==> src/rtl/pm_line_fill.sv <==
// ---------------------------------------------------------------------------
// pm_line_fill
//
// Single-line instruction cache with its ROM fill controller. The cache sits
// between the program ROM and the fetch stage. It holds one line of
// 2^OFFSET_W words, tagged by the upper address bits.
//
// On a hit, the instruction is returned combinationally and hold stays low.
// On a miss, hold is raised to stall the core. The line is then streamed in
// from the ROM, one address per cycle, and the core is released afterwards.
//
// Ports
//   clk             system clock; all state changes on the rising edge
//   reset           asynchronous, active-low reset
//   pm_address      fetch address from the program counter
//   flush           single-cycle pulse that invalidates the line
//   rom_data        ROM read data, ROM_LAT cycles after rom_address
//   rom_address     ROM read address (holds its last value outside a fill)
//   pm_data         instruction to IR; valid while hold is low
//   hold            stall request to the core
//   start_hold      1-cycle pulse when a miss is detected
//   end_hold        1-cycle pulse when a fill completes
//   hold_count      number of completed fills, saturating at 7
//   cache_wren      line-array write enable (debug tap)
//   cache_wroffset  line-array write offset (debug tap)
//   cache_rdoffset  line-array read offset = pm_address offset bits
// ---------------------------------------------------------------------------
module pm_line_fill #(
  parameter int ADDR_W   = 8,
  parameter int DATA_W   = 8,
  parameter int OFFSET_W = 5,
  parameter int ROM_LAT  = 1
) (
  input  logic                clk,
  input  logic                reset,
  input  logic [ADDR_W-1:0]   pm_address,
  input  logic                flush,
  input  logic [DATA_W-1:0]   rom_data,
  output logic [ADDR_W-1:0]   rom_address,
  output logic [DATA_W-1:0]   pm_data,
  output logic                hold,
  output logic                start_hold,
  output logic                end_hold,
  output logic [2:0]          hold_count,
  output logic                cache_wren,
  output logic [OFFSET_W-1:0] cache_wroffset,
  output logic [OFFSET_W-1:0] cache_rdoffset
);

  localparam int TAG_W = ADDR_W - OFFSET_W;
  localparam int LINE  = 2 ** OFFSET_W;
  // Wide enough for the last FILL cycle index, LINE + ROM_LAT - 1.
  localparam int CNT_W = OFFSET_W + 2;

  localparam logic [CNT_W-1:0] C_LINE = CNT_W'(LINE);
  localparam logic [CNT_W-1:0] C_LAT  = CNT_W'(ROM_LAT);
  localparam logic [CNT_W-1:0] C_LAST = CNT_W'(LINE + ROM_LAT - 1);

  localparam logic [1:0] S_IDLE = 2'd0;
  localparam logic [1:0] S_FILL = 2'd1;
  localparam logic [1:0] S_DONE = 2'd2;

  logic [1:0]        r_state;
  logic              r_valid;
  logic [TAG_W-1:0]  r_tag;
  logic [CNT_W-1:0]  r_cnt;        // cycle index within FILL
  logic              r_flush_pend;
  logic [2:0]        r_hold_count;
  logic [ADDR_W-1:0] r_rom_addr;   // last address presented to the ROM
  logic [DATA_W-1:0] r_line [0:LINE-1];

  logic                w_idle;
  logic                w_fill;
  logic                w_done;
  logic                w_hit;
  logic                w_issue;
  logic                w_wren;
  logic [OFFSET_W-1:0] w_wr_off;
  logic [ADDR_W-1:0]   w_rom_addr;

  assign w_idle = (r_state == S_IDLE);
  assign w_fill = (r_state == S_FILL);
  assign w_done = (r_state == S_DONE);
  assign w_hit  = r_valid & (r_tag == pm_address[ADDR_W-1:OFFSET_W]);

  // The first LINE cycles of FILL issue reads.
  // Writes start ROM_LAT cycles later, trailing the issue counter by ROM_LAT.
  assign w_issue    = w_fill & (r_cnt < C_LINE);
  assign w_wren     = w_fill & (r_cnt >= C_LAT);
  assign w_wr_off   = OFFSET_W'(r_cnt - C_LAT);
  assign w_rom_addr = w_issue ? {r_tag, r_cnt[OFFSET_W-1:0]} : r_rom_addr;

  assign rom_address    = w_rom_addr;
  assign hold           = ~(w_idle & w_hit);
  // Gated by reset so the pulse stays low while the block is held in reset,
  // even though the reset state itself looks like a cold miss.
  assign start_hold     = reset & w_idle & ~w_hit;
  assign end_hold       = w_done;
  assign hold_count     = r_hold_count;
  assign cache_wren     = w_wren;
  assign cache_wroffset = w_wren ? w_wr_off : '0;
  assign cache_rdoffset = pm_address[OFFSET_W-1:0];
  assign pm_data        = (w_idle & w_hit) ? r_line[pm_address[OFFSET_W-1:0]] : '0;

  always_ff @(posedge clk or negedge reset) begin
    if (!reset) begin
      r_state      <= S_IDLE;
      r_valid      <= 1'b0;
      r_tag        <= '0;
      r_cnt        <= '0;
      r_flush_pend <= 1'b0;
      r_hold_count <= 3'd0;
      r_rom_addr   <= '0;
    end else begin
      r_rom_addr <= w_rom_addr;
      case (r_state)
        S_IDLE: begin
          // A flush takes effect at this edge, so a fetch in the same
          // cycle still sees the pre-flush hit.
          if (flush) begin
            r_valid <= 1'b0;
          end
          if (!w_hit) begin
            r_tag   <= pm_address[ADDR_W-1:OFFSET_W];
            r_valid <= 1'b0;
            r_cnt   <= '0;
            r_state <= S_FILL;
          end
        end
        S_FILL: begin
          if (flush) begin
            r_flush_pend <= 1'b1;
          end
          if (r_cnt == C_LAST) begin
            r_state <= S_DONE;
          end else begin
            r_cnt <= r_cnt + CNT_W'(1);
          end
        end
        S_DONE: begin
          // A flush seen at any point during the fill, including this
          // cycle, leaves the new line invalid and forces a refill.
          r_valid      <= ~(r_flush_pend | flush);
          r_flush_pend <= 1'b0;
          if (r_hold_count != 3'd7) begin
            r_hold_count <= r_hold_count + 3'd1;
          end
          r_state <= S_IDLE;
        end
        default: begin
          r_state <= S_IDLE;
        end
      endcase
    end
  end

  // The line array is not reset.
  // A line that was only partly written is never marked valid.
  always_ff @(posedge clk) begin
    if (w_wren) begin
      r_line[w_wr_off] <= rom_data;
    end
  end

endmodule

==> config.mk <==
export PLATFORM = ihp-sg13g2
export DESIGN_NAME = pm_line_fill
export DESIGN_NICKNAME = d
export VERILOG_FILES = /design/src/rtl/pm_line_fill.sv
export SDC_FILE = /design/constraint.sdc
export NUM_CORES = 1
export LEC_CHECK = 0
export BUFFER_PORTS_ARGS = -buffer_cell sg13g2_buf_2
export CAP_MARGIN = 25
export CORE_ASPECT_RATIO = 1.4
export CORE_MARGIN = 20
export CORE_UTILIZATION = 55
export CTS_CLUSTER_DIAMETER = 40
export CTS_CLUSTER_SIZE = 5
export DETAILED_ROUTE_END_ITERATION = 12
export GPL_ROUTABILITY_DRIVEN = 0
export MAX_ROUTING_LAYER = Metal4
export PLACE_DENSITY = 0.83
export SLEW_MARGIN = 0
export SYNTH_ARGS = -nofsm -noshare
export SYNTH_HDL_FRONTEND = slang
export SYNTH_SLANG_ARGS = --single-unit
==> constraint.sdc <==
create_clock -name clk -period 5.7 [get_ports clk]
set_clock_uncertainty 0.15 [all_clocks]
set_input_delay 1.71 -clock clk [delete_from_list [all_inputs] [get_ports clk]]
set_output_delay 1.71 -clock clk [all_outputs]
set_load 0.005 [all_outputs]
==> results of run 1 <==
==> sequential cells by signal, summed over array words and instances, names as in the netlist <==
register and cells:
r_state 2, r_valid 1, r_tag 3, hold_count 3, r_line 256, r_cnt 7, r_rom_addr 8, r_flush_pend 1
==> cells in the final DEF (no fill, tap or decap), types with 5 or more instances in the layout <==
master,instances
sg13g2_or2_1,10
sg13g2_nor2_1,34
sg13g2_tiehi,256
sg13g2_nor3_1,23
sg13g2_mux4_1,57
sg13g2_buf_16,80
sg13g2_nand4_1,6
sg13g2_nor2b_1,7
sg13g2_nand3_1,11
sg13g2_dfrbpq_1,281
sg13g2_inv_1,10
sg13g2_mux2_1,294
sg13g2_nand2b_1,20
sg13g2_nor4_1,5
sg13g2_nand2_1,24
sg13g2_buf_2,56
sg13g2_o21ai_1,34
sg13g2_a21oi_1,18
sg13g2_buf_1,82
==> power by group <==
part	switching, uW	internal (uW)
clock	758	2050
sequential	328	3910
combinational	581	891
total	1670	6840
==> synth_stat cells (all sizes together) (6+ instances only) <==
cell type | n | area share (%)
or2 | 10 | 0.37
nand4 | 6 | 0.26
nor3 | 24 | 0.91
nand3 | 11 | 0.40
nor2 | 35 | 1.0
nor4 | 6 | 0.31
mux4 | 57 | 8.8
o21ai | 34 | 1.2
mux2 | 296 | 22
inv | 9 | 0.21
a21oi | 18 | 0.66
buf | 115 | 4.8
nand2 | 25 | 0.75
nor2b | 9 | 0.36
nand2b | 20 | 0.73
dfrbpq | 281 | 56
==> kinds of logic after synthesis <==
group	count (synthesis)	synth area share [%]
AO/OA/AOI/OAI	56	2.12
XOR/XNOR	5	0.294
buffers and inverters	129	5.30
flip-flops	281	55.7
multiplexers	353	30.5
other	1	0.0294
AND/OR/NAND/NOR	163	5.98
==> critical path, delay by kind of cell <==
family                 cells  cell delay (ps)
buffers and inverters      4              710
muxes                      1              260
and+or+nand+nor            3              370
==> how the worst max path moves through the flow <==
stage                              from    endpoint  slack (ps)  depth (start not counted)
after CTS                 pm_address[2]  pm_data[1]         760                          8
after global placement    pm_address[2]  pm_data[1]         770                          8
after floorplan           pm_address[2]  pm_data[6]        1300                          7
after detailed placement  pm_address[2]  pm_data[1]         790                          8
final                     pm_address[2]  pm_data[7]         780                          8
after global routing      pm_address[2]  pm_data[5]         680                          9
==> through the flow <==
stage	total power, uW	instances
2_1_floorplan	5300	1243
3_3_place_gp	5630	1262
3_5_place_dp	5680	1262
4_1_cts	8520	1346
5_1_grt	8790	1346
6_report	8510	1346
==> area by class of cell <==
| class | count | area share, % |
|---|---|---|
| inverter | 9 | 0.169 |
| sequential | 281 | 45.8 |
| multi-input combinational | 577 | 32.0 |
| tie | 256 | 6.18 |
| clock inverter | 3 | 0.0603 |
| timing repair buffer | 139 | 3.72 |
| clock buffer | 81 | 12.1 |
==> routing by layer <==
layer / up-vias / part of all wire, % / global-route usage, %
Metal2: 4143 / 56 / 25.3
Metal3: 191 / 40 / 13.5
Metal4: 0 / 3.6 / 0.316
Metal5: - / 0 / -
Metal1: 4279 / - / -
==> impl_results.rst, run 1 <==
.. list-table::
   :header-rows: 1

   * - Metric
     - Value
   * - ANT cells
     - 0
   * - Net count, final
     - 1357
   * - Worst hold endpoint
     - r_flush_pend
   * - Total via count after detailed routing
     - 8613
   * - Horizontal extent of the die
     - 219 um
   * - Initial DRT Pass Iterations
     - 5
   * - Worst setup EP type
     - output port
   * - Final hold viol count
     - 0
   * - Critical Path Fanout Max
     - 8
   * - Ratio of routed vias to standard cells
     - 6.40
   * - Synthesized area divided by synthesized cell count
     - 25.0 um^2
   * - Cell chain of the critical path
     - buf_2 > buf_2 > buf_1 > mux4_1 > nand2_1 > nand4_1 > and3_1 > buf_2
   * - Pin slew with the least headroom to its limit
     - 1550 ps
   * - Antenna violations before repair
     - 0
   * - Pwr/cell area
     - around 280 mW/mm^2
   * - Deepest level of the CTS H-tree
     - 4
   * - Core Area
     - 0.0439 mm^2
   * - Endpoint of the lowest-slack register-to-register path
     - r_line[12][5]
   * - Number of endpoints failing setup at the final stage
     - 0
   * - CP dominant cell by count
     - sg13g2_buf_2
   * - Post-route ant nets
     - 0
   * - Cell at the root of the clock tree
     - sg13g2_buf_8
   * - Starting DRT DRC Count
     - 452
   * - Standard-cell row count
     - 65
   * - Setup repair bufs after CTS
     - 0
   * - Pre-CTS setup slack
     - 786 ps
   * - Final period demand of the worst path
     - 4920 ps
   * - IO Pins
     - 52
   * - Summed instance area of the synthesized netlist
     - 0.0247 mm^2
   * - Main flop type after synthesis
     - sg13g2_dfrbpq_1
   * - Critical register-to-register path startpoint
     - r_cnt[2]
   * - Total negative setup slack
     - 0 ps
   * - CTS-repair resized insts
     - 0
   * - Pin count of the biggest net entering global routing
     - 17
   * - Synthesized instance count
     - 988
   * - Metal2 Wirelength
     - 25300 um
   * - Share of the cycle needed by the critical path after routing
     - a little under nine tenths
   * - Violated checks
     - max-fanout violations
   * - Die area
     - 0.0637 mm^2
   * - Worst vdd ir
     - 4.58 mV
   * - Worst hold path cell count
     - 2
   * - DR WL Metal4
     - 1600 um
   * - Static leakage
     - 1.13 uW
   * - Initial cell density of the core
     - between 50% and 60%
   * - Worst stage delay on the critical path
     - ~260 ps
   * - Clock sink count
     - 281
   * - Sum of Metal3 wire segment lengths after detailed routing
     - 18000 um
   * - Filler instances
     - 1751
   * - Grt total ovfl
     - 0
   * - Register cell area after layout
     - 0.0138 mm^2
   * - Dpl hpwl
     - 31900 um
   * - DRC violations left
     - 0
   * - Post-DP Area
     - 0.0264 mm^2
   * - Number of synthesized register bits
     - 281
   * - Data arrival at the endpoint of the critical path
     - 3060 ps
   * - Setup repair after global routing missed its margin
     - no
   * - Crit Path Class
     - input pin to output port
   * - Synth-to-layout area growth
     - 21.8%
   * - Fraction of final layout cells with drive strength greater than 1
     - between 10% and 20%
   * - Count of inserted tapcells
     - 0
   * - Worst-case register-to-register setup slack
     - 3270 ps
   * - First-pass GRT wire length
     - 68600 um
   * - Maximum clock insertion buffer count
     - 3
   * - Nature of the critical path startpoint
     - input pin
   * - CTS tree
     - built
   * - Final critical-path setup slack
     - 780 ps
   * - Run status
     - finished with violations
   * - Y dimension of the die
     - 291 um
   * - Count of pins over their slew limit
     - 0
   * - Number of max-cap violations
     - 0
   * - Worst min-delay path category
     - flop to flop
   * - End-of-flow core utilization
     - 68.6%
   * - Via count of the first global-routing pass
     - about 9000
   * - Sequential cell area fraction in the yosys report
     - 55.7%
   * - Number of warnings printed during yosys synthesis
     - 1
   * - Count of input and output buffers
     - 51
   * - Highest attainable clock frequency
     - 203 MHz
   * - Min-Delay Startpoint
     - r_flush_pend
   * - Post-synthesis cell type count
     - 37
   * - Clk Latency, worst-skew pair
     - approximately 390 ps
   * - Routed Wire Length
     - 44900 um
   * - Total global routing track utilization
     - 13.1%
   * - CTS Hold Buffers Added
     - 0
   * - Required time of the worst setup path
     - 3840 ps
   * - Post-layout instance area
     - ~0.03 mm^2
   * - Max-fanout violation count
     - 1
   * - Wire length per cell
     - approximately 33 um
   * - Clock transition at the registers of the reported paths
     - 20 ps
   * - Number of cells on the worst reg-to-reg path
     - 4
   * - Number of buffers created by CTS
     - 74
   * - Area of the multi-input gates
     - a little under 0.01 mm^2
   * - Worst hold slack after final layout
     - roughly 150 ps
   * - Worst max-slew margin expressed relative to the limit
     - 38.4%
   * - Master of the slowest instance on the critical path
     - sg13g2_mux4_1
Power figures use the tool's default switching activity.
==> run 2, diff against run 1 <==
Settings changed: PLACE_DENSITY 0.83 to 0.75.
==> impl_results.rst, run 2 (synthesized netlist as in run 1, its figures left out) <==
.. list-table::
   :header-rows: 1

   * - Metric
     - Value
   * - Run status
     - finished with violations
   * - Violated checks
     - max-fanout violations
   * - Post-layout instance area
     - 0.0301 mm^2 (about the same)
   * - Count of placed standard cells in the final layout, fillers left out
     - 1348 (+0.15%)
   * - ANT cells
     - 0 (unchanged)
   * - Routed Wire Length
     - 44500 um (-1.1%)
   * - Synth-to-layout area growth
     - 21.8% (about the same)
   * - Setup repair after global routing missed its margin
     - no
   * - Final period demand of the worst path
     - 5020 ps (+98.7 ps)
   * - Antenna violations before repair
     - 0 (unchanged)
   * - Starting DRT DRC Count
     - 509 (+13%)
   * - Post-DP Area
     - 0.0264 mm^2 (about the same)
   * - Register cell area after layout
     - 0.0138 mm^2 (unchanged)
   * - Static leakage
     - 1.11 uW (-1.7%)
   * - Number of max-cap violations
     - 0 (unchanged)
   * - Data arrival at the endpoint of the critical path
     - 3160 ps (+100 ps)
   * - Grt total ovfl
     - 0 (unchanged)
   * - Sum of Metal3 wire segment lengths after detailed routing
     - 18400 um (+1.9%)
   * - Filler instances
     - 1838 (+5.0%)
   * - Fraction of final layout cells with drive strength greater than 1
     - 11.4% (+0.43 points)
   * - Pwr/cell area
     - 282 mW/mm^2 (-0.39%)
   * - Number of endpoints failing setup at the final stage
     - 0 (unchanged)
   * - Max-fanout violation count
     - 1 (unchanged)
   * - Count of inserted tapcells
     - 0 (unchanged)
   * - Critical Path Fanout Max
     - 8 (unchanged)
   * - Pin count of the biggest net entering global routing
     - 17 (unchanged)
   * - DRC violations left
     - 0 (unchanged)
   * - Y dimension of the die
     - 291 um (unchanged)
   * - Nature of the critical path startpoint
     - input pin
   * - Final hold viol count
     - 0 (unchanged)
   * - IO Pins
     - 52 (unchanged)
   * - Initial cell density of the core
     - 56.3% (unchanged)
   * - Setup repair bufs after CTS
     - 0 (unchanged)
   * - Area of the multi-input gates
     - 0.00962 mm^2 (unchanged)
   * - Worst min-delay path category
     - flop to flop
   * - Ratio of routed vias to standard cells
     - 6.19 (-3.2%)
   * - Worst max-slew margin expressed relative to the limit
     - 32.7% (-5.6 points)
   * - Registers with the highest flip-flop counts
     - r_line x256, r_rom_addr x8, r_cnt x7
   * - DR WL Metal4
     - 1060 um (-34%)
   * - Wire length per cell
     - 33.0 um (-1.2%)
   * - Core Area
     - 0.0439 mm^2 (unchanged)
   * - Net count, final
     - 1357 (unchanged)
   * - Pin slew with the least headroom to its limit
     - 1690 ps (+141 ps)
   * - Via count of the first global-routing pass
     - 8918 (-2.5%)
   * - Clock transition at the registers of the reported paths
     - 20 ps (about the same)
   * - Count of input and output buffers
     - 51 (unchanged)
   * - Highest-count cells in the layout ignoring fill and taps
     - sg13g2_mux2_1, sg13g2_dfrbpq_1, sg13g2_tiehi, sg13g2_buf_16, sg13g2_buf_1
   * - Total negative setup slack
     - 0 ps (unchanged)
   * - Number of buffers created by CTS
     - 75 (+1.4%)
   * - Initial DRT Pass Iterations
     - 4 (-1)
   * - Total chip power
     - 8480 uW (-0.34%)
   * - Die area
     - 0.0637 mm^2 (unchanged)
   * - Highest attainable clock frequency
     - 199 MHz (-2.0%)
   * - Share of the cycle needed by the critical path after routing
     - 88.0% (+1.7 points)
   * - Required time of the worst setup path
     - 3840 ps (about the same)
   * - Worst vdd ir
     - 2.44 mV (-47%)
   * - CTS Hold Buffers Added
     - 0 (unchanged)
   * - First-pass GRT wire length
     - 67400 um (-1.7%)
   * - Number of cells after detailed placement
     - 1261 (-0.079%)
   * - Post-route ant nets
     - 0 (unchanged)
   * - Standard-cell row count
     - 65 (unchanged)
   * - Metal2 Wirelength
     - 25000 um (-1.1%)
   * - Worst setup EP type
     - output port
   * - Commonest non-fill, non-tap cell in the layout
     - sg13g2_mux2_1
   * - Count of pins over their slew limit
     - 0 (unchanged)
   * - Total global routing track utilization
     - 12.9% (-0.18 points)
   * - Deepest level of the CTS H-tree
     - 4 (unchanged)
   * - Register with the most flip-flops
     - r_line
   * - Dpl hpwl
     - 32500 um (+1.7%)
   * - CTS tree
     - built
   * - Horizontal extent of the die
     - 219 um (unchanged)
   * - CTS-repair resized insts
     - 0 (unchanged)
   * - Maximum clock insertion buffer count
     - 3 (unchanged)
   * - Crit Path Class
     - input pin to output port
   * - Clk Latency, worst-skew pair
     - 390 ps (about the same)
   * - Total via count after detailed routing
     - 8347 (-3.1%)
   * - Cell at the root of the clock tree
     - sg13g2_buf_8
   * - Max FFs per register
     - 256 (unchanged)
   * - Clock sink count
     - 281 (unchanged)
run 2: changes by cell type in the layout (fill, tap and decap cells not counted):
cell / previous run / this run
sg13g2_buf_2: 56 / 61
sg13g2_inv_1: 10 / 11
sg13g2_buf_4: 1 / 0
sg13g2_inv_2: 2 / 4
sg13g2_buf_1: 82 / 77
run 2: final cells by class:
| class | count | share of cell area [%] |
|---|---|---|
| multi-input combinational | 577 | 32.0 |
| clock inverter | 6 | 0.127 |
| sequential | 281 | 45.7 |
| tie | 256 | 6.17 |
| timing repair buffer | 138 | 3.70 |
| inverter | 9 | 0.169 |
| clock buffer | 81 | 12.1 |
run 2: metal layers:
metal | up-vias | share of wire, % | global-route usage (%)
Metal5 | - | 0 | -
Metal3 | 148 | 41 | 13.8
Metal2 | 3919 | 56 | 24.7
Metal1 | 4280 | - | -
Metal4 | 0 | 2.4 | 0.0412
run 2: through the flow:
step	setup WS (ps)	hold slack (ps)	util, %
floorplan	1300	127	-
global placement	685	142	60.2
detailed placement	702	148	60.2
CTS	687	155	68.6
global route	602	169	68.6
finish	681	152	68.6
run 2: critical path: stages:
cell and delay [ps]:
sg13g2_buf_2 150, sg13g2_buf_1 340, sg13g2_buf_1 260, sg13g2_mux4_1 280
sg13g2_mux2_1 130, sg13g2_o21ai_1 120, sg13g2_nor3_1 70, sg13g2_buf_2 90
run 2: where the power goes:
| part | switching, uW | internal (uW) | total (uW) |
|---|---|---|---|
| Combinational | 562 | 891 | 1450 |
| Sequential | 317 | 3910 | 4220 |
| Clock | 757 | 2050 | 2810 |
| Total | 1640 | 6840 | 8480 |
run 2: worst paths after layout:
check / startpoint / end / slack, ps / cells after the start
setup / recovery: pm_address[2] / pm_data[0] / 680 / 8
setup reg to reg: r_cnt[4] / r_line[28][7] / 3140 / 6
max in group asynchronous: reset / hold_count[0] / 3480 / 3
hold reg to reg: r_rom_addr[3] / r_rom_addr[3] / 150 / 2
hold / removal: r_rom_addr[3] / r_rom_addr[3] / 150 / 2
min in group asynchronous: reset / r_tag[1] / 1380 / 1
==> run 3, diff against run 2 <==
Settings changed: GPL_TIMING_DRIVEN set to 0, SKIP_LAST_GASP set to 1.
==> impl_results.rst, run 3 (synthesized netlist as in run 1, its figures left out) <==
.. list-table::
   :header-rows: 1

   * - Metric
     - Value
   * - Total global routing track utilization
     - 14.4% (+1.5 points)
   * - CTS tree
     - built
   * - IO Pins
     - 52 (unchanged)
   * - Violated checks
     - max-fanout violations
   * - Commonest non-fill, non-tap cell in the layout
     - sg13g2_mux2_1
   * - Count of inserted tapcells
     - 0 (unchanged)
   * - ANT cells
     - 0 (unchanged)
   * - Horizontal extent of the die
     - 219 um (unchanged)
   * - Area of the multi-input gates
     - 0.00962 mm^2 (unchanged)
   * - Post-route ant nets
     - 0 (unchanged)
   * - Start point of the critical path
     - pm_address[2]
   * - Share of the cycle needed by the critical path after routing
     - 94.8% (+6.8 points)
   * - Initial DRT Pass Iterations
     - 4 (unchanged)
   * - Count of input and output buffers
     - 38 (-25%)
   * - Initial cell density of the core
     - 56.3% (unchanged)
   * - Wire length per cell
     - 34.6 um (+5.0%)
   * - Data arrival at the endpoint of the critical path
     - 3540 ps (+380 ps)
   * - Final period demand of the worst path
     - 5400 ps (+386 ps)
   * - Total negative setup slack
     - 0 ps (unchanged)
   * - CTS-repair resized insts
     - 0 (unchanged)
   * - Worst hold slack after final layout
     - 151 ps (-1.09 ps)
   * - Max-fanout violation count
     - 1 (unchanged)
   * - Pwr/cell area
     - 277 mW/mm^2 (-1.8%)
   * - Run status
     - finished with violations
   * - Post-DP Area
     - 0.0273 mm^2 (+3.5%)
   * - Filler instances
     - 1800 (-2.1%)
   * - Final critical-path setup slack
     - 296 ps (-386 ps)
   * - Standard-cell row count
     - 65 (unchanged)
   * - Starting DRT DRC Count
     - 422 (-17%)
   * - Grt total ovfl
     - 0 (unchanged)
   * - Via count of the first global-routing pass
     - 9385 (+5.2%)
   * - Critical Path Fanout Max
     - 8 (unchanged)
   * - First-pass GRT wire length
     - 73300 um (+8.8%)
   * - Clock sink count
     - 281 (unchanged)
   * - Max FFs per register
     - 256 (unchanged)
   * - Worst setup EP type
     - output port
   * - Setup repair bufs after CTS
     - 0 (unchanged)
   * - End-of-flow core utilization
     - 70.8% (+2.2 points)
   * - Highest-count cells in the layout ignoring fill and taps
     - sg13g2_mux2_1, sg13g2_dfrbpq_1, sg13g2_tiehi, sg13g2_buf_1, sg13g2_buf_16
   * - Worst vdd ir
     - 3.49 mV (+43%)
   * - Number of buffers created by CTS
     - 76 (+1.3%)
   * - Nature of the critical path startpoint
     - input pin
   * - Final hold viol count
     - 0 (unchanged)
   * - Net count, final
     - 1439 (+6.0%)
   * - Die area
     - 0.0637 mm^2 (unchanged)
   * - Total via count after detailed routing
     - 8818 (+5.6%)
   * - Deepest level of the CTS H-tree
     - 4 (unchanged)
   * - Worst min-delay path category
     - flop to flop
   * - Registers with the highest flip-flop counts
     - r_line x256, r_rom_addr x8, r_cnt x7
   * - Synth-to-layout area growth
     - 25.8%
   * - Clk Latency, worst-skew pair
     - 390 ps (about the same)
   * - Ratio of routed vias to standard cells
     - 6.15 (-0.62%)
   * - Maximum clock insertion buffer count
     - 3 (unchanged)
   * - Pre-CTS setup slack
     - 290 ps (-412 ps)
   * - Routed Wire Length
     - 49600 um (+12%)
   * - CTS Hold Buffers Added
     - 0 (unchanged)
   * - Post-layout instance area
     - 0.0311 mm^2 (+3.2%)
   * - Required time of the worst setup path
     - 3840 ps (about the same)
   * - Fraction of final layout cells with drive strength greater than 1
     - 13.9% (+2.5 points)
   * - Worst max-slew margin expressed relative to the limit
     - 79.0% (+46 points)
   * - Register cell area after layout
     - 0.0138 mm^2 (unchanged)
   * - Clock transition at the registers of the reported paths
     - 20 ps (about the same)
   * - Count of pins over their slew limit
     - 0 (unchanged)
   * - Antenna violations before repair
     - 0 (unchanged)
   * - Cell at the root of the clock tree
     - sg13g2_buf_8
   * - Static leakage
     - 1.06 uW (-4.7%)
   * - Number of endpoints failing setup at the final stage
     - 0 (unchanged)
   * - Pin count of the biggest net entering global routing
     - 17 (unchanged)
   * - Y dimension of the die
     - 291 um (unchanged)
   * - DRC violations left
     - 0 (unchanged)
   * - Dpl hpwl
     - 36700 um (+13%)
   * - Core Area
     - 0.0439 mm^2 (unchanged)
   * - Critical register-to-register path startpoint
     - r_cnt[2]
   * - Highest attainable clock frequency
     - 185 MHz (-7.1%)
   * - Crit Path Class
     - input pin to output port
   * - Number of max-cap violations
     - 0 (unchanged)
   * - Register with the most flip-flops
     - r_line
   * - Setup repair after global routing missed its margin
     - no
   * - Pin slew with the least headroom to its limit
     - 526 ps (-1160 ps)
   * - Min-Delay Startpoint
     - r_rom_addr[2]
==> run 3: changes by cell type in the layout (fill, tap and decap cells not counted) <==
| cell | before | now |
|---|---|---|
| sg13g2_buf_2 | 61 | 79 |
| sg13g2_buf_1 | 77 | 108 |
| sg13g2_buf_4 | 0 | 18 |
| sg13g2_inv_2 | 4 | 3 |
| sg13g2_buf_8 | 1 | 11 |
| sg13g2_inv_1 | 11 | 15 |
| sg13g2_dlygate4sd2_1 | 0 | 5 |
==> run 3: worst max-delay path: stages <==
cell and delay, ps:
sg13g2_buf_2 60, sg13g2_buf_8 80, sg13g2_buf_1 330, sg13g2_buf_4 230
sg13g2_buf_1 370, sg13g2_mux4_1 380, sg13g2_nand2_1 60, sg13g2_nand3_1 90
sg13g2_and4_1 140, sg13g2_buf_2 80
==> run 3: final timing paths <==
| check | to | slack, ps | cells past startpoint |
|---|---|---|---|
| setup / recovery | pm_data[3] | 300 | 10 |
| hold / removal | r_rom_addr[2] | 150 | 2 |
| setup reg to reg | r_line[11][4] | 3900 | 7 |
| hold reg to reg | r_rom_addr[2] | 150 | 2 |
| max in group asynchronous | r_rom_addr[7] | 3330 | 4 |
| min in group asynchronous | r_state[1] | 1510 | 2 |
==> run 3: final cells by class <==
type	count	share of cell area (%)
repair buffers	99	2.53
flip-flops and latches	281	44.3
plain buffers	120	4.05
multi-input cells	577	31.0
inverters	9	0.164
clock inverters	9	0.169
clock buffers	82	11.8
tie cells	256	5.98
==> run 3: per-stage QoR <==
| stage | instances | total power (uW) |
|---|---|---|
| finish | 1433 | 8600 |
| global route | 1433 | 8880 |
| CTS | 1433 | 8610 |
| detailed placement | 1342 | 5760 |
| global placement | 1281 | 5680 |
| floorplan | 1243 | 5300 |
==> run 3: layer usage <==
| layer | wire (um) | vias up | GRT usage, % |
|---|---|---|---|
| Metal1 | - | 4446 | - |
| Metal5 | 0 | - | - |
| Metal2 | 27200 | 4177 | 26.2 |
| Metal4 | 1550 | 0 | 0.666 |
| Metal3 | 20900 | 195 | 15.8 |
==> run 3: where the power goes <==
group	switching, uW	internal, uW
combinational	614	952
clock	773	2060
sequential	294	3900
